[src/rtl/gate_pkg.sv]
// Shared op encoding and bitwise gate/popcount helpers for the logic gate unit.
// Helpers work at the 64-bit maximum width; callers truncate to their own WIDTH.
package gate_pkg;
    localparam int OP_W = 3;
    localparam int MAXW = 64;

    localparam logic [OP_W-1:0] OP_AND  = 3'd0;
    localparam logic [OP_W-1:0] OP_OR   = 3'd1;
    localparam logic [OP_W-1:0] OP_XOR  = 3'd2;
    localparam logic [OP_W-1:0] OP_NAND = 3'd3;
    localparam logic [OP_W-1:0] OP_NOR  = 3'd4;
    localparam logic [OP_W-1:0] OP_XNOR = 3'd5;
    localparam logic [OP_W-1:0] OP_ANDN = 3'd6;
    localparam logic [OP_W-1:0] OP_RSVD = 3'd7;

    function automatic logic [MAXW-1:0] gate_eval(input logic [OP_W-1:0] op,
                                                  input logic [MAXW-1:0] a,
                                                  input logic [MAXW-1:0] b);
        logic [MAXW-1:0] r;
        case (op)
            OP_AND:  r = a & b;
            OP_OR:   r = a | b;
            OP_XOR:  r = a ^ b;
            OP_NAND: r = ~(a & b);
            OP_NOR:  r = ~(a | b);
            OP_XNOR: r = ~(a ^ b);
            OP_ANDN: r = a & ~b;
            default: r = '0;
        endcase
        return r;
    endfunction

    function automatic logic [6:0] popcount(input logic [MAXW-1:0] v);
        logic [6:0] n;
        n = '0;
        for (int i = 0; i < MAXW; i++) begin
            n = n + 7'(v[i]);
        end
        return n;
    endfunction
endpackage

[src/rtl/logic_gate_unit_if.sv]
// Operand-in / result-out valid-ready bundle of the logic gate unit.
// slave is the unit's view, master is the producer/consumer view.
interface logic_gate_unit_if #(parameter int WIDTH = 8);
    import gate_pkg::*;
    localparam int OW = $clog2(WIDTH + 1);

    logic            in_valid;
    logic            in_ready;
    logic [WIDTH-1:0] x;
    logic [WIDTH-1:0] y;
    logic [OP_W-1:0] op;
    logic            out_valid;
    logic            out_ready;
    logic [WIDTH-1:0] z;
    logic            z_any;
    logic [OW-1:0]   z_ones;
    logic            err;

    modport master (output in_valid, x, y, op, out_ready,
                    input  in_ready, out_valid, z, z_any, z_ones, err);
    modport slave  (input  in_valid, x, y, op, out_ready,
                    output in_ready, out_valid, z, z_any, z_ones, err);
endinterface

[src/rtl/gate_fifo.sv]
// Generic synchronous FIFO; push ignored when full, pop ignored when empty.
// Output is the head register; while empty it holds the last head shown.
module gate_fifo #(
    parameter int WIDTH_E = 8,
    parameter int DEPTH   = 2
) (
    input  logic               clk,
    input  logic               rst,
    input  logic               push_i,
    input  logic               pop_i,
    input  logic [WIDTH_E-1:0] din_i,
    output logic [WIDTH_E-1:0] dout_o,
    output logic               full_o,
    output logic               empty_o,
    output logic [$clog2(DEPTH):0] count_o
);
    localparam int AW = $clog2(DEPTH);
    localparam int CW = AW + 1;

    logic [WIDTH_E-1:0] mem_q [DEPTH];
    logic [WIDTH_E-1:0] last_q;
    logic [AW-1:0]      wr_ptr_q, wr_ptr_d, rd_ptr_q, rd_ptr_d;
    logic [CW-1:0]      count_q, count_d;
    logic               do_push, do_pop;

    assign full_o  = (count_q == CW'(DEPTH));
    assign empty_o = (count_q == '0);
    assign count_o = count_q;
    assign do_push = push_i && !full_o;
    assign do_pop  = pop_i && !empty_o;
    assign dout_o  = empty_o ? last_q : mem_q[rd_ptr_q];

    always_comb begin
        wr_ptr_d = wr_ptr_q;
        rd_ptr_d = rd_ptr_q;
        count_d  = count_q;
        if (do_push) wr_ptr_d = wr_ptr_q + 1'b1;
        if (do_pop)  rd_ptr_d = rd_ptr_q + 1'b1;
        case ({do_push, do_pop})
            2'b10:   count_d = count_q + 1'b1;
            2'b01:   count_d = count_q - 1'b1;
            default: count_d = count_q;
        endcase
    end

    always_ff @(posedge clk or posedge rst) begin
        if (rst) begin
            for (int i = 0; i < DEPTH; i++) begin
                mem_q[i] <= '0;
            end
            last_q   <= '0;
            wr_ptr_q <= '0;
            rd_ptr_q <= '0;
            count_q  <= '0;
        end else begin
            if (do_push) mem_q[wr_ptr_q] <= din_i;
            // Remember the visible head so the output stays put once drained.
            if (!empty_o) last_q <= mem_q[rd_ptr_q];
            wr_ptr_q <= wr_ptr_d;
            rd_ptr_q <= rd_ptr_d;
            count_q  <= count_d;
        end
    end
endmodule

[src/rtl/logic_gate_unit.sv]
// Bitwise gate on x/y selected by op, result + OR-flag + popcount queued in a DEPTH FIFO.
// Result at head one edge after accept when empty; in_ready is count<DEPTH from registers only.
module logic_gate_unit
    import gate_pkg::*;
#(
    parameter int WIDTH = 8,
    parameter int DEPTH = 2
) (
    input  logic         clk,
    input  logic         rst,
    logic_gate_unit_if.slave gif
);
    localparam int OW = $clog2(WIDTH + 1);
    localparam int EW = WIDTH + 1 + OW;
    localparam int CW = $clog2(DEPTH) + 1;

    typedef struct packed {
        logic [WIDTH-1:0] z;
        logic             any;
        logic [OW-1:0]    ones;
    } entry_t;

    logic [WIDTH-1:0] res;
    entry_t           in_e, head_e;
    logic             push, pop, full, empty;
    logic [CW-1:0]    count;
    logic             err_q, err_d;

    assign res  = WIDTH'(gate_eval(gif.op, MAXW'(gif.x), MAXW'(gif.y)));
    assign in_e = '{z: res, any: |res, ones: OW'(popcount(MAXW'(res)))};

    assign gif.in_ready  = (count < CW'(DEPTH));
    assign gif.out_valid = (count != '0);
    assign push          = gif.in_valid && !full;
    assign pop           = gif.out_ready && !empty;

    gate_fifo #(.WIDTH_E(EW), .DEPTH(DEPTH)) u_fifo (
        .clk     (clk),
        .rst     (rst),
        .push_i  (push),
        .pop_i   (pop),
        .din_i   (in_e),
        .dout_o  (head_e),
        .full_o  (full),
        .empty_o (empty),
        .count_o (count)
    );

    assign {gif.z, gif.z_any, gif.z_ones} = head_e;

    assign err_d   = err_q | (push && (gif.op == OP_RSVD));
    assign gif.err = err_q;

    always_ff @(posedge clk or posedge rst) begin
        if (rst) begin
            err_q <= 1'b0;
        end else begin
            err_q <= err_d;
        end
    end
endmodule

[src/flat_wrapper.sv]
// flat-port wrapper written by rule: the top's interface ports become plain ports
module logic_gate_unit_flat import gate_pkg::*;
#(
    parameter int WIDTH = 8,
    parameter int DEPTH = 2
)
  (clk, rst, gif_in_valid, gif_x, gif_y, gif_op, gif_out_ready, gif_in_ready, gif_out_valid, gif_z, gif_z_any, gif_z_ones, gif_err);
  logic_gate_unit_if #(.WIDTH(WIDTH)) gif_i ();
  input  logic clk;
  input  logic rst;
  input wire logic [$bits(gif_i.in_valid)-1:0] gif_in_valid;
  input wire logic [$bits(gif_i.x)-1:0] gif_x;
  input wire logic [$bits(gif_i.y)-1:0] gif_y;
  input wire logic [$bits(gif_i.op)-1:0] gif_op;
  input wire logic [$bits(gif_i.out_ready)-1:0] gif_out_ready;
  output wire logic [$bits(gif_i.in_ready)-1:0] gif_in_ready;
  output wire logic [$bits(gif_i.out_valid)-1:0] gif_out_valid;
  output wire logic [$bits(gif_i.z)-1:0] gif_z;
  output wire logic [$bits(gif_i.z_any)-1:0] gif_z_any;
  output wire logic [$bits(gif_i.z_ones)-1:0] gif_z_ones;
  output wire logic [$bits(gif_i.err)-1:0] gif_err;
  assign gif_i.in_valid = gif_in_valid;
  assign gif_i.x = gif_x;
  assign gif_i.y = gif_y;
  assign gif_i.op = gif_op;
  assign gif_i.out_ready = gif_out_ready;
  assign gif_in_ready = gif_i.in_ready;
  assign gif_out_valid = gif_i.out_valid;
  assign gif_z = gif_i.z;
  assign gif_z_any = gif_i.z_any;
  assign gif_z_ones = gif_i.z_ones;
  assign gif_err = gif_i.err;
  logic_gate_unit #(.WIDTH(WIDTH), .DEPTH(DEPTH)) u_core (.clk(clk), .rst(rst), .gif(gif_i));
endmodule
[config.mk]
export PLATFORM = asap7
export DESIGN_NAME = logic_gate_unit_flat
export DESIGN_NICKNAME = d
export VERILOG_FILES = /design/src/rtl/gate_pkg.sv /design/src/rtl/logic_gate_unit_if.sv /design/src/rtl/gate_fifo.sv /design/src/rtl/logic_gate_unit.sv /design/src/flat_wrapper.sv
export SDC_FILE = /design/constraint.sdc
export NUM_CORES = 1
export LEC_CHECK = 0
export BUFFER_PORTS_ARGS = -buffer_cell BUFx2_ASAP7_75t_R
export CORE_UTILIZATION = 44
export CORNER = TC
export DETAILED_ROUTE_END_ITERATION = 12
export MAX_ROUTING_LAYER = M5
export SLEW_MARGIN = 0
export SYNTH_ARGS = -nofsm -noshare
export SYNTH_HDL_FRONTEND = slang
export SYNTH_SLANG_ARGS = --single-unit
[constraint.sdc]
# times in ps, capacitances in fF
create_clock -name clk -period 700 [get_ports clk]
set_input_delay 105 -clock clk [delete_from_list [all_inputs] [get_ports clk]]
set_output_delay 105 -clock clk [all_outputs]
set_load 1 [all_outputs]
Word level (Yosys, flattened, before mapping) --
Cells that the tools add are included.
Word-level totals: input bits 23, flip-flop bits (word level) 44, logic and storage cells 65
Operators by class: bitwise gates (word level) 11, multiplexer cells 9, equality and inequality tests 10, add/sub/neg operators 11, $lt $le $gt $ge 4, reduce and logical (&&, ||, !) cells 13
Operator list (number):
- $mux 13 | 5
- $pmux 8 s7 | 1
- $not 8->8 | 4
- $bwmux 26 | 1
- $add 4x1->4 | 6
- $and 8x8->8 | 2
- $demux 13 s1 | 1
- $eq 3x3->1 const B | 4
- $or 8x8->8 | 1
- $reduce_or 8->1 | 1
- $xor 8x8->8 | 1
- $eq 3x2->1 const B | 2
- $logic_and 1x1->1 | 6
- $eq 2x2->1 const B | 2
- $ge 2x2->1 const B | 2
- $not 1->2 | 2
- $pmux 2 s2 | 1
- $reduce_bool 2->1 | 2
- $eq 3x1->1 const B | 1
- $logic_not 3->1 | 1
- $add 1x1->1 const B | 2
- $add 1x1->2 | 1
- $add 2x1->2 const B | 1
- $eq 2x1->1 const B | 1
- 6 further kinds | 7

Longest topological paths before layout --
Gate-level depths: netlist of the first run.
depth after elaboration 11, gate-level depth with buffers 15

Modules after synthesis --
From an unflattened synthesis of the first run, not the netlist that was laid out.
Second synthesis, totals: cells, all modules 305, area, all modules 42.326 µm²
Modules (own cells, without submodules):
- gate_fifo | cells each 173, sequential area each 16.300 µm², times used 1, area an instance 29.787 µm²
- logic_gate_unit | cells each 132, sequential area each 0.379 µm², times used 1, area an instance 12.539 µm²

Worst setup path before layout of the first run --
OpenSTA, ideal clock, no wires.
path kind input to register, from in gif_op[0], to reg u_core.u_fifo.mem_q[14] (netlist name), required time 680.8 ps, slack 125.0 ps, data arrival time 555.8 ps, path buffers 2, setup time 19.2 ps, stages on the path 13, path through BUFx6f > AND2x4 > OA211x2 > OR5x1 > BUFx3 > XNOR2x2 > FAx1 > FAx1 > INVx1 > FAx1 > XOR2x2 > OA21x2 > OA31x2
On the way: cells in the longest elaborated chain, start to end 10, elaborated cells between the ends (all ways) 16, those cells by class 7 x add/sub; 6 x eq/ne; 2 x mux; 1 x reduce/logical
Ends and longest elaborated chain:
- start: declaration | line flat_wrapper.sv:14 | input wire logic [$bits(gif_i.op)-1:0] gif_op;
- $eq 3x3->1 (tied with other cells) | line gate_pkg.sv:20 | case (op)
- $pmux 8 s7 (*) | line gate_pkg.sv:20
- $add 1x1->2 | line gate_pkg.sv:37 | n = n + 7'(v[i]);
- $add 4x1->4 (5 in a row) | line gate_pkg.sv:37
- $add 4x1->4 (*) | line gate_pkg.sv:37
- $bwmux 26 (*) | line gate_fifo.sv:56 | if (do_push) mem_q[wr_ptr_q] <= din_i;
- end signal: indexed assignment | line gate_fifo.sv:56
- end: declaration | line gate_fifo.sv:20 | logic [WIDTH_E-1:0] mem_q [DEPTH];
Every way passes the cells marked *; elsewhere a longest branch is shown, timed or not. A chain may end at the register's enable or synchronous reset.

Worst setup path after layout of the first run --
from in gif_op[2], to reg u_core.u_fifo.mem_q[2] (netlist name)
The elaborated chain is that of the path after synthesis.

==> report_table.html, run 1 <==
<table>
<tr><th>Metric</th><th>Value</th></tr>
<tr><th colspan="2">Run status</th></tr>
<tr><td>Outcome</td><td>completed</td></tr>
<tr><th colspan="2">CTS</th></tr>
<tr><td>Buffer cell driving the clock tree root</td><td>BUFx2</td></tr>
<tr><td>Clock insertion delay at the later pin of the skew report</td><td>55 ps</td></tr>
<tr><td>Post-CTS Resized</td><td>0</td></tr>
<tr><td>Count of hold buffers inserted by post-cts repair</td><td>0</td></tr>
<tr><td>Clk slew on worst S/H paths</td><td>39 ps</td></tr>
<tr><td>CTS sink cnt</td><td>44</td></tr>
<tr><td>Clock tree from TritonCTS</td><td>built</td></tr>
<tr><td>Total clock buffers created by CTS</td><td>5</td></tr>
<tr><td>Count of H-tree levels built during CTS</td><td>2</td></tr>
<tr><td>Buffers from clock root to sink, at most</td><td>2</td></tr>
<tr><td>Setup repair bufs after CTS</td><td>0</td></tr>
<tr><th colspan="2">Drt</th></tr>
<tr><td>Detail Route Antenna Nets</td><td>0</td></tr>
<tr><td>Wire length per cell after detailed routing</td><td>1.75 um</td></tr>
<tr><td>DRT Wirelength</td><td>761 um</td></tr>
<tr><td>Violation count after the first detailed-routing iteration</td><td>76</td></tr>
<tr><td>Number of vias in the routed layout</td><td>2931</td></tr>
<tr><td>Routed wire length on M3</td><td>361 um</td></tr>
<tr><td>First-pass iteration count of the detailed router</td><td>4</td></tr>
<tr><td>Average vias per placed instance</td><td>6.74</td></tr>
<tr><td>M4 wire length</td><td>59 um</td></tr>
<tr><td>Length of routed wiring on M2</td><td>327 um</td></tr>
<tr><td>DRC Markers</td><td>0</td></tr>
<tr><th colspan="2">STA</th></tr>
<tr><td>Final Hold Vio Count</td><td>0</td></tr>
<tr><td>Worst-case clock skew</td><td>5.45 ps</td></tr>
<tr><td>Max-slew headroom at the worst pin</td><td>26.0%</td></tr>
<tr><td>Summed negative setup slack over all endpoints</td><td>0 ps</td></tr>
<tr><td>Achievable Freq</td><td>1690 MHz</td></tr>
<tr><td>Minimum period implied by the final worst setup slack</td><td>593 ps</td></tr>
<tr><td>Number of max-slew violations in the final report</td><td>0</td></tr>
<tr><td>Setup violations, final</td><td>0</td></tr>
<tr><td>Final period utilization</td><td>84.7%</td></tr>
<tr><td>Unrepaired setup endpoints after global routing</td><td>no</td></tr>
<tr><td>Worst-Margin Slew</td><td>237 ps</td></tr>
<tr><td>Minimum hold slack</td><td>51.8 ps</td></tr>
<tr><th colspan="2">Yosys</th></tr>
<tr><td>Dominant combinational cell family by area after synthesis</td><td>compound AO/OA/AOI/OAI gates</td></tr>
<tr><td>Share of synthesized cell area in full adder, half adder and majority cells</td><td>4.02%</td></tr>
<tr><td>Share of the synthesized netlist area taken by xor and xnor gates</td><td>1.55%</td></tr>
<tr><td>Flip-flop and latch count after synthesis</td><td>44</td></tr>
<tr><td>Simple logic cell fraction of the synthesized area</td><td>21.2%</td></tr>
<tr><td>Yosys warning total</td><td>1</td></tr>
<tr><td>Fraction of the mapped netlist area in compound gates</td><td>24.2%</td></tr>
<tr><td>Post-synthesis cell area</td><td>41.4 um2</td></tr>
<tr><td>Post-synthesis area per instance</td><td>0.139 um2</td></tr>
<tr><td>Most area-consuming cells after synthesis</td><td>DFFASRHQNx1, AO221x1, NAND2x1</td></tr>
<tr><td>Cell count after synthesis</td><td>297</td></tr>
<tr><td>Distinct cells, synth</td><td>34</td></tr>
<tr><td>Sequential-to-total area share from yosys stat</td><td>40.3%</td></tr>
<tr><td>Cell taking the most area after synthesis</td><td>DFFASRHQNx1</td></tr>
<tr><td>Top cell type's share of synthesized area</td><td>40.3%</td></tr>
<tr><th colspan="2">Flow run</th></tr>
<tr><td>Reported max-cap violation count</td><td>0</td></tr>
<tr><th colspan="2">Worst hold path</th></tr>
<tr><td>Worst Hold Depth</td><td>1</td></tr>
<tr><td>Type of the most critical hold path</td><td>reg2reg</td></tr>
<tr><th colspan="2">Pwr</th></tr>
<tr><td>Power per cell area</td><td>7680 mW/mm2</td></tr>
<tr><td>Max VDD drop</td><td>0.00206 V</td></tr>
<tr><td>Total power</td><td>0.360 mW</td></tr>
<tr><td>Leakage</td><td>28.8 nW</td></tr>
<tr><th colspan="2">Die</th></tr>
<tr><td>Starting Density</td><td>45.3%</td></tr>
<tr><td>Core box area</td><td>91.3 um2</td></tr>
<tr><td>Die Outline Area</td><td>137 um2</td></tr>
<tr><td>Count of boundary I/O pins</td><td>39</td></tr>
<tr><td>Number of core rows</td><td>35</td></tr>
<tr><td>Horizontal extent of the die</td><td>11.7 um</td></tr>
<tr><td>Die Y</td><td>11.7 um</td></tr>
<tr><th colspan="2">Cells and area</th></tr>
<tr><td>Antenna diode count</td><td>0</td></tr>
<tr><td>Area Growth Syn to Fin</td><td>13.2%</td></tr>
<tr><td>Share of layout cells above drive strength 1</td><td>32.3%</td></tr>
<tr><td>Commonest cells after routing, fill and taps aside</td><td>DFFASRHQNx1, TIEHIx1, BUFx2</td></tr>
<tr><td>Number of nets in the layout</td><td>391</td></tr>
<tr><th colspan="2">Setup path</th></tr>
<tr><td>Slowest CP cell</td><td>FAx1</td></tr>
<tr><td>Ordered list of cells on the worst path</td><td>BUFx2 &gt; INVx2 &gt; AND2x4 &gt; OA211x2 &gt; OR5x1 &gt; XNOR2x2 &gt; FAx1 &gt; FAx1 &gt; INVx1 &gt; FAx1 &gt; NAND2x1 &gt; AO21x1 &gt; AND3x1 &gt; AO22x1</td></tr>
<tr><td>Slowest Stage Delay on Critical Path</td><td>85 ps</td></tr>
<tr><td>Critical path required time</td><td>735 ps</td></tr>
<tr><td>Type of element capturing the critical path</td><td>flop</td></tr>
<tr><td>Buffers and inverters on the worst path</td><td>3</td></tr>
<tr><td>Arrival time worst endpoint</td><td>628 ps</td></tr>
<tr><td>Cell depth of the worst flop-to-flop path</td><td>4</td></tr>
<tr><td>Kind of start point of the critical path</td><td>input port</td></tr>
<tr><td>Top delay family on crit path</td><td>adder cells</td></tr>
<tr><td>Worst-path maximum fanout</td><td>21</td></tr>
<tr><td>Cell mode on critical path</td><td>FAx1</td></tr>
<tr><td>CP Class</td><td>in2reg</td></tr>
<tr><td>Worst path depth</td><td>14</td></tr>
<tr><th colspan="2">Place</th></tr>
<tr><td>Post-DP HPWL</td><td>546 um</td></tr>
<tr><td>Final Wtd Congestion</td><td>0.559</td></tr>
<tr><td># port buffers</td><td>38</td></tr>
<tr><th colspan="2">Global route</th></tr>
<tr><td>Global Route Usage Sum</td><td>9.21%</td></tr>
<tr><td>Remaining global-route overflow</td><td>0</td></tr>
<tr><td>Maximum number of pins on one net before global-route repair</td><td>45</td></tr>
<tr><td>Global-route wire length before repair</td><td>1280 um</td></tr>
<tr><td>Vias in the first global route</td><td>2718</td></tr>
</table>
-- synthesized netlist by cell type (all sizes together) --
library cell  count
INV              31
TIEHI             1
FA                3
XOR2              1
NOR3              1
OAI21            13
OR5               2
BUF              24
DFFASRHQN        44
AO21             15
AO22              2
AND4              9
OA211             4
OR4               1
OA31              2
XNOR2             3
AND2             24
NOR2              2
AO32              1
AOI21             9
NAND2            27
AND3             15
OR3              15
OA21             22
MAJ               8
AO221            18
-- worst paths after layout --
check / startpoint / end / slack, ps
setup / recovery: gif_op[2] / u_core.u_fifo.mem_q[2] / 107
hold / removal: u_core.u_fifo.last_q[2] / u_core.u_fifo.last_q[2] / 52
setup reg to reg: u_core.u_fifo.count_o[0] / u_core.u_fifo.mem_q[14] / 309
hold reg to reg: u_core.u_fifo.last_q[2] / u_core.u_fifo.last_q[2] / 52
max in group asynchronous: rst / u_core.u_fifo.mem_q[23] / 580
min in group asynchronous: rst / u_core.u_fifo.last_q[8] / 86
-- registers in the layout, summed over array words and instances (netlist names) --
register,cells
u_core.u_fifo.mem_q,26
u_core.u_fifo.last_q,13
u_core.u_fifo.count_o,2
u_core.gif.err,1
u_core.u_fifo.rd_ptr_q,1
u_core.u_fifo.wr_ptr_q,1
-- where the power goes --
part	total [mW]	switching (mW)	internal, mW
Combinational	0.172	0.0820	0.0904
Clock	0.0323	0.0238	0.00854
Sequential	0.155	0.0290	0.126
-- kinds of logic (layout without fill, tap and decap cells) --
kind of cell	after synthesis	in the layout
simple gates	96	96
xor+xnor	4	4
buf+inv	55	80
other cells	1	44
compound gates	86	86
fa+ha+maj	11	11
flops	44	44
-- area by class of cell --
| cell class | count | area (um2) |
|---|---|---|
| fill | 530 | 44.5 |
| multi-input combinational | 197 | 21.1 |
| sequential | 44 | 16.7 |
| timing repair buffer | 42 | 3.12 |
| tap | 70 | 2.04 |
| tie | 44 | 1.92 |
| inverter | 31 | 1.43 |
| clock buffer | 5 | 0.365 |
| clock inverter | 2 | 0.146 |
-- per-layer routing --
metal	vias up	part of all wire, %	global-route usage [%]
M1	1116	-	-
M2	1645	43	17.4
M3	157	47	13.7
M4	13	7.8	1.53
M5	0	1.7	1.89
M6	0	0	-
M7	-	0	-
-- stage by stage --
step	instances	worst slack, ps	utilization (%)	cell area (um2)
floorplan	340	125	-	43.3
detailed placement	428	43.7	50.7	46.3
global placement	428	54.7	50.7	46.3
finish	435	107	51.3	46.8
global route	435	92.8	51.3	46.8
CTS	435	106	51.3	46.8
(Power assumes the default switching activity.)
==> run 2, diff against run 1 <==
--- a/config.mk
+++ b/config.mk
@@ -10,6 +10,7 @@
 export CORNER = TC
 export DETAILED_ROUTE_END_ITERATION = 12
 export MAX_ROUTING_LAYER = M5
+export PLACE_DENSITY = 0.67
 export SLEW_MARGIN = 0
 export SYNTH_ARGS = -nofsm -noshare
 export SYNTH_HDL_FRONTEND = slang
==> constraint.sdc (replaced) <==
# times in ps, capacitances in fF
create_clock -name clk -period 500 [get_ports clk]
set_input_delay 75 -clock clk [delete_from_list [all_inputs] [get_ports clk]]
set_output_delay 75 -clock clk [all_outputs]
set_load 1 [all_outputs]
==> run 2 against run 1 <==
Net effect: the flow now finishes with violations (setup timing); sequential power increased by 37%; clock-buffer cell count increased by 2; clock skew fell by 0.17 ps; wire length decreased by 1.1%; first-iteration DRC count decreased by 32%; global-route usage decreased by 0.15 points; register-to-register slack worse by 110 ps; cell area rose by 6.0%; largest cell class unchanged.
==> report_table.html, run 2 (synthesized netlist as in run 1, its figures left out) <==
<table>
<tr><th>Metric</th><th>Value</th></tr>
<tr><th colspan="2">Die</th></tr>
<tr><td>Die Outline Area</td><td>137 um2</td></tr>
<tr><td>Count of boundary I/O pins</td><td>39</td></tr>
<tr><td>Core box area</td><td>91.3 um2</td></tr>
<tr><td>Horizontal extent of the die</td><td>11.7 um</td></tr>
<tr><td>Starting Density</td><td>45.3%</td></tr>
<tr><td>Number of core rows</td><td>35</td></tr>
<tr><td>Die Y</td><td>11.7 um</td></tr>
<tr><th colspan="2">STA</th></tr>
<tr><td>Number of max-slew violations in the final report</td><td>0</td></tr>
<tr><td>Setup violations, final</td><td>4</td></tr>
<tr><td>Minimum hold slack</td><td>49.7 ps</td></tr>
<tr><td>Max-slew headroom at the worst pin</td><td>33.0%</td></tr>
<tr><td>Final worst slack</td><td>-10.1 ps</td></tr>
<tr><td>Final Hold Vio Count</td><td>0</td></tr>
<tr><td>Worst-case clock skew</td><td>5.29 ps</td></tr>
<tr><td>Worst-Margin Slew</td><td>215 ps</td></tr>
<tr><td>Achievable Freq</td><td>1960 MHz</td></tr>
<tr><td>Unrepaired setup endpoints after global routing</td><td>yes</td></tr>
<tr><td>Final period utilization</td><td>102%</td></tr>
<tr><td>Minimum period implied by the final worst setup slack</td><td>510 ps</td></tr>
<tr><th colspan="2">CTS</th></tr>
<tr><td>Count of hold buffers inserted by post-cts repair</td><td>0</td></tr>
<tr><td>Total clock buffers created by CTS</td><td>5</td></tr>
<tr><td>Buffer cell driving the clock tree root</td><td>BUFx2</td></tr>
<tr><td>Clk slew on worst S/H paths</td><td>37 ps</td></tr>
<tr><td>Clock insertion delay at the later pin of the skew report</td><td>54 ps</td></tr>
<tr><td>Buffers from clock root to sink, at most</td><td>2</td></tr>
<tr><td>CTS sink cnt</td><td>44</td></tr>
<tr><td>Clock tree from TritonCTS</td><td>built</td></tr>
<tr><td>Count of H-tree levels built during CTS</td><td>2</td></tr>
<tr><th colspan="2">Cells and area</th></tr>
<tr><td>Number of nets in the layout</td><td>416</td></tr>
<tr><td>Commonest cells after routing, fill and taps aside</td><td>DFFASRHQNx1, TIEHIx1, BUFx2</td></tr>
<tr><td>Most flop-heavy register</td><td>u_core.u_fifo.mem_q</td></tr>
<tr><td>Post-route cell area</td><td>49.6 um2</td></tr>
<tr><td>Count of filler cells inserted in the layout</td><td>495</td></tr>
<tr><td>Area Growth Syn to Fin</td><td>20.0%</td></tr>
<tr><td>Largest register FFs</td><td>26</td></tr>
<tr><td>Core occupancy in the finished layout</td><td>54.3%</td></tr>
<tr><td>Antenna diode count</td><td>0</td></tr>
<tr><td>Share of layout cells above drive strength 1</td><td>37.2%</td></tr>
<tr><th colspan="2">Drt</th></tr>
<tr><td>Wire length per cell after detailed routing</td><td>1.64 um</td></tr>
<tr><td>Length of routed wiring on M2</td><td>323 um</td></tr>
<tr><td>DRT Wirelength</td><td>753 um</td></tr>
<tr><td>Routed wire length on M3</td><td>357 um</td></tr>
<tr><td>DRC Markers</td><td>0</td></tr>
<tr><td>First-pass iteration count of the detailed router</td><td>6</td></tr>
<tr><td>Number of vias in the routed layout</td><td>3012</td></tr>
<tr><td>Detail Route Antenna Nets</td><td>0</td></tr>
<tr><td>M4 wire length</td><td>56 um</td></tr>
<tr><td>Average vias per placed instance</td><td>6.55</td></tr>
<tr><td>Violation count after the first detailed-routing iteration</td><td>52</td></tr>
<tr><th colspan="2">Pwr</th></tr>
<tr><td>Leakage</td><td>32.5 nW</td></tr>
<tr><td>Power per cell area</td><td>10500 mW/mm2</td></tr>
<tr><td>Max VDD drop</td><td>0.00344 V</td></tr>
<tr><td>Total power</td><td>0.523 mW</td></tr>
<tr><th colspan="2">Global route</th></tr>
<tr><td>Maximum number of pins on one net before global-route repair</td><td>27</td></tr>
<tr><td>Global Route Usage Sum</td><td>9.06%</td></tr>
<tr><td>Vias in the first global route</td><td>2734</td></tr>
<tr><td>Remaining global-route overflow</td><td>0</td></tr>
<tr><td>Global-route wire length before repair</td><td>1280 um</td></tr>
<tr><th colspan="2">Flow run</th></tr>
<tr><td>Reported max-cap violation count</td><td>0</td></tr>
<tr><th colspan="2">Place</th></tr>
<tr><td>Placed standard-cell area</td><td>48.1 um2</td></tr>
<tr><td>Post-placement setup slack</td><td>-73.8 ps</td></tr>
<tr><td># port buffers</td><td>38</td></tr>
<tr><td>Final Wtd Congestion</td><td>0.586</td></tr>
<tr><td>Post-DP HPWL</td><td>569 um</td></tr>
<tr><th colspan="2">Setup path</th></tr>
<tr><td>Critical path required time</td><td>536 ps</td></tr>
<tr><td>Arrival time worst endpoint</td><td>546 ps</td></tr>
<tr><td>Type of element capturing the critical path</td><td>flop</td></tr>
<tr><td>Kind of start point of the critical path</td><td>input port</td></tr>
<tr><td>CP Class</td><td>in2reg</td></tr>
<tr><td>Worst-path maximum fanout</td><td>5</td></tr>
<tr><th colspan="2">Worst hold path</th></tr>
<tr><td>Type of the most critical hold path</td><td>in2reg</td></tr>
<tr><th colspan="2">Run status</th></tr>
<tr><td>Outcome</td><td>complete, but fails checks</td></tr>
<tr><td>Failing checks</td><td>setup timing</td></tr>
</table>
-- run 2: layout make-up --
class,count,area (um2),area share [%]
Tie cell,44,1.92,3.88
Sequential cell,44,16.7,33.6
Clock buffer,7,0.714,1.44
Multi-Input combinational cell,197,21.2,42.7
Timing Repair Buffer,67,5.61,11.3
Tap cell,70,2.04,4.11
Inverter,31,1.49,3.00
-- run 2: where the power goes --
group	switching [mW]	leakage (nW)	internal [mW]
logic	0.123	23.7	0.133
registers	0.0355	8.05	0.177
clock network	0.0308	0.819	0.0236
total	0.189	32.5	0.334
-- run 2: worst max-delay path, stage by stage --
cell	delay [ps]
BUFx12f	13
INVx5	7
BUFx6f	18
MAJx2	27
AND3x1	16
OR5x1	47
XNOR2x2	34
FAx1	62
FAx1	83
INVx1	21
FAx1	38
XOR2x2	51
OA21x2	26
OA31x2	27
-- run 2: layer usage --
| metal | part of all wire [%] | vias to the layer above | GRT usage, % |
|---|---|---|---|
| M7 | 0 | - | - |
| M6 | 0 | 0 | - |
| M5 | 2.0 | 0 | 1.58 |
| M4 | 7.4 | 19 | 1.35 |
| M3 | 47 | 159 | 13.3 |
| M2 | 43 | 1668 | 17.7 |
| M1 | - | 1166 | - |
-- run 2: final timing paths --
path	from	to	slack (ps)	cells past startpoint
hold / removal	gif_out_ready	u_core.u_fifo.count_o[1]	50	3
setup / recovery	gif_op[2]	u_core.u_fifo.mem_q[14]	-10	14
min in group asynchronous	rst	u_core.u_fifo.last_q[6]	70	2
hold reg to reg	u_core.u_fifo.last_q[11]	u_core.u_fifo.last_q[11]	52	1
max in group asynchronous	rst	u_core.u_fifo.mem_q[0]	317	3
setup reg to reg	u_core.u_fifo.count_o[0]	u_core.u_fifo.mem_q[14]	200	4
-- run 2: stage by stage --
step / setup TNS [ps] / cells
after floorplan: -194 / 340
after CTS: -40.7 / 458
final: -34.7 / 460
after global placement: -390 / 448
after global routing: -103 / 460
after detailed placement: -457 / 448
-- run 2: repair_timing --
item                                    4_1_cts  5_1_grt
setup buffers                                 2        2
gates cloned                                  1        0
endpoints found under the setup margin        4        5
resized for setup                            12        0
pin swaps                                     8        1
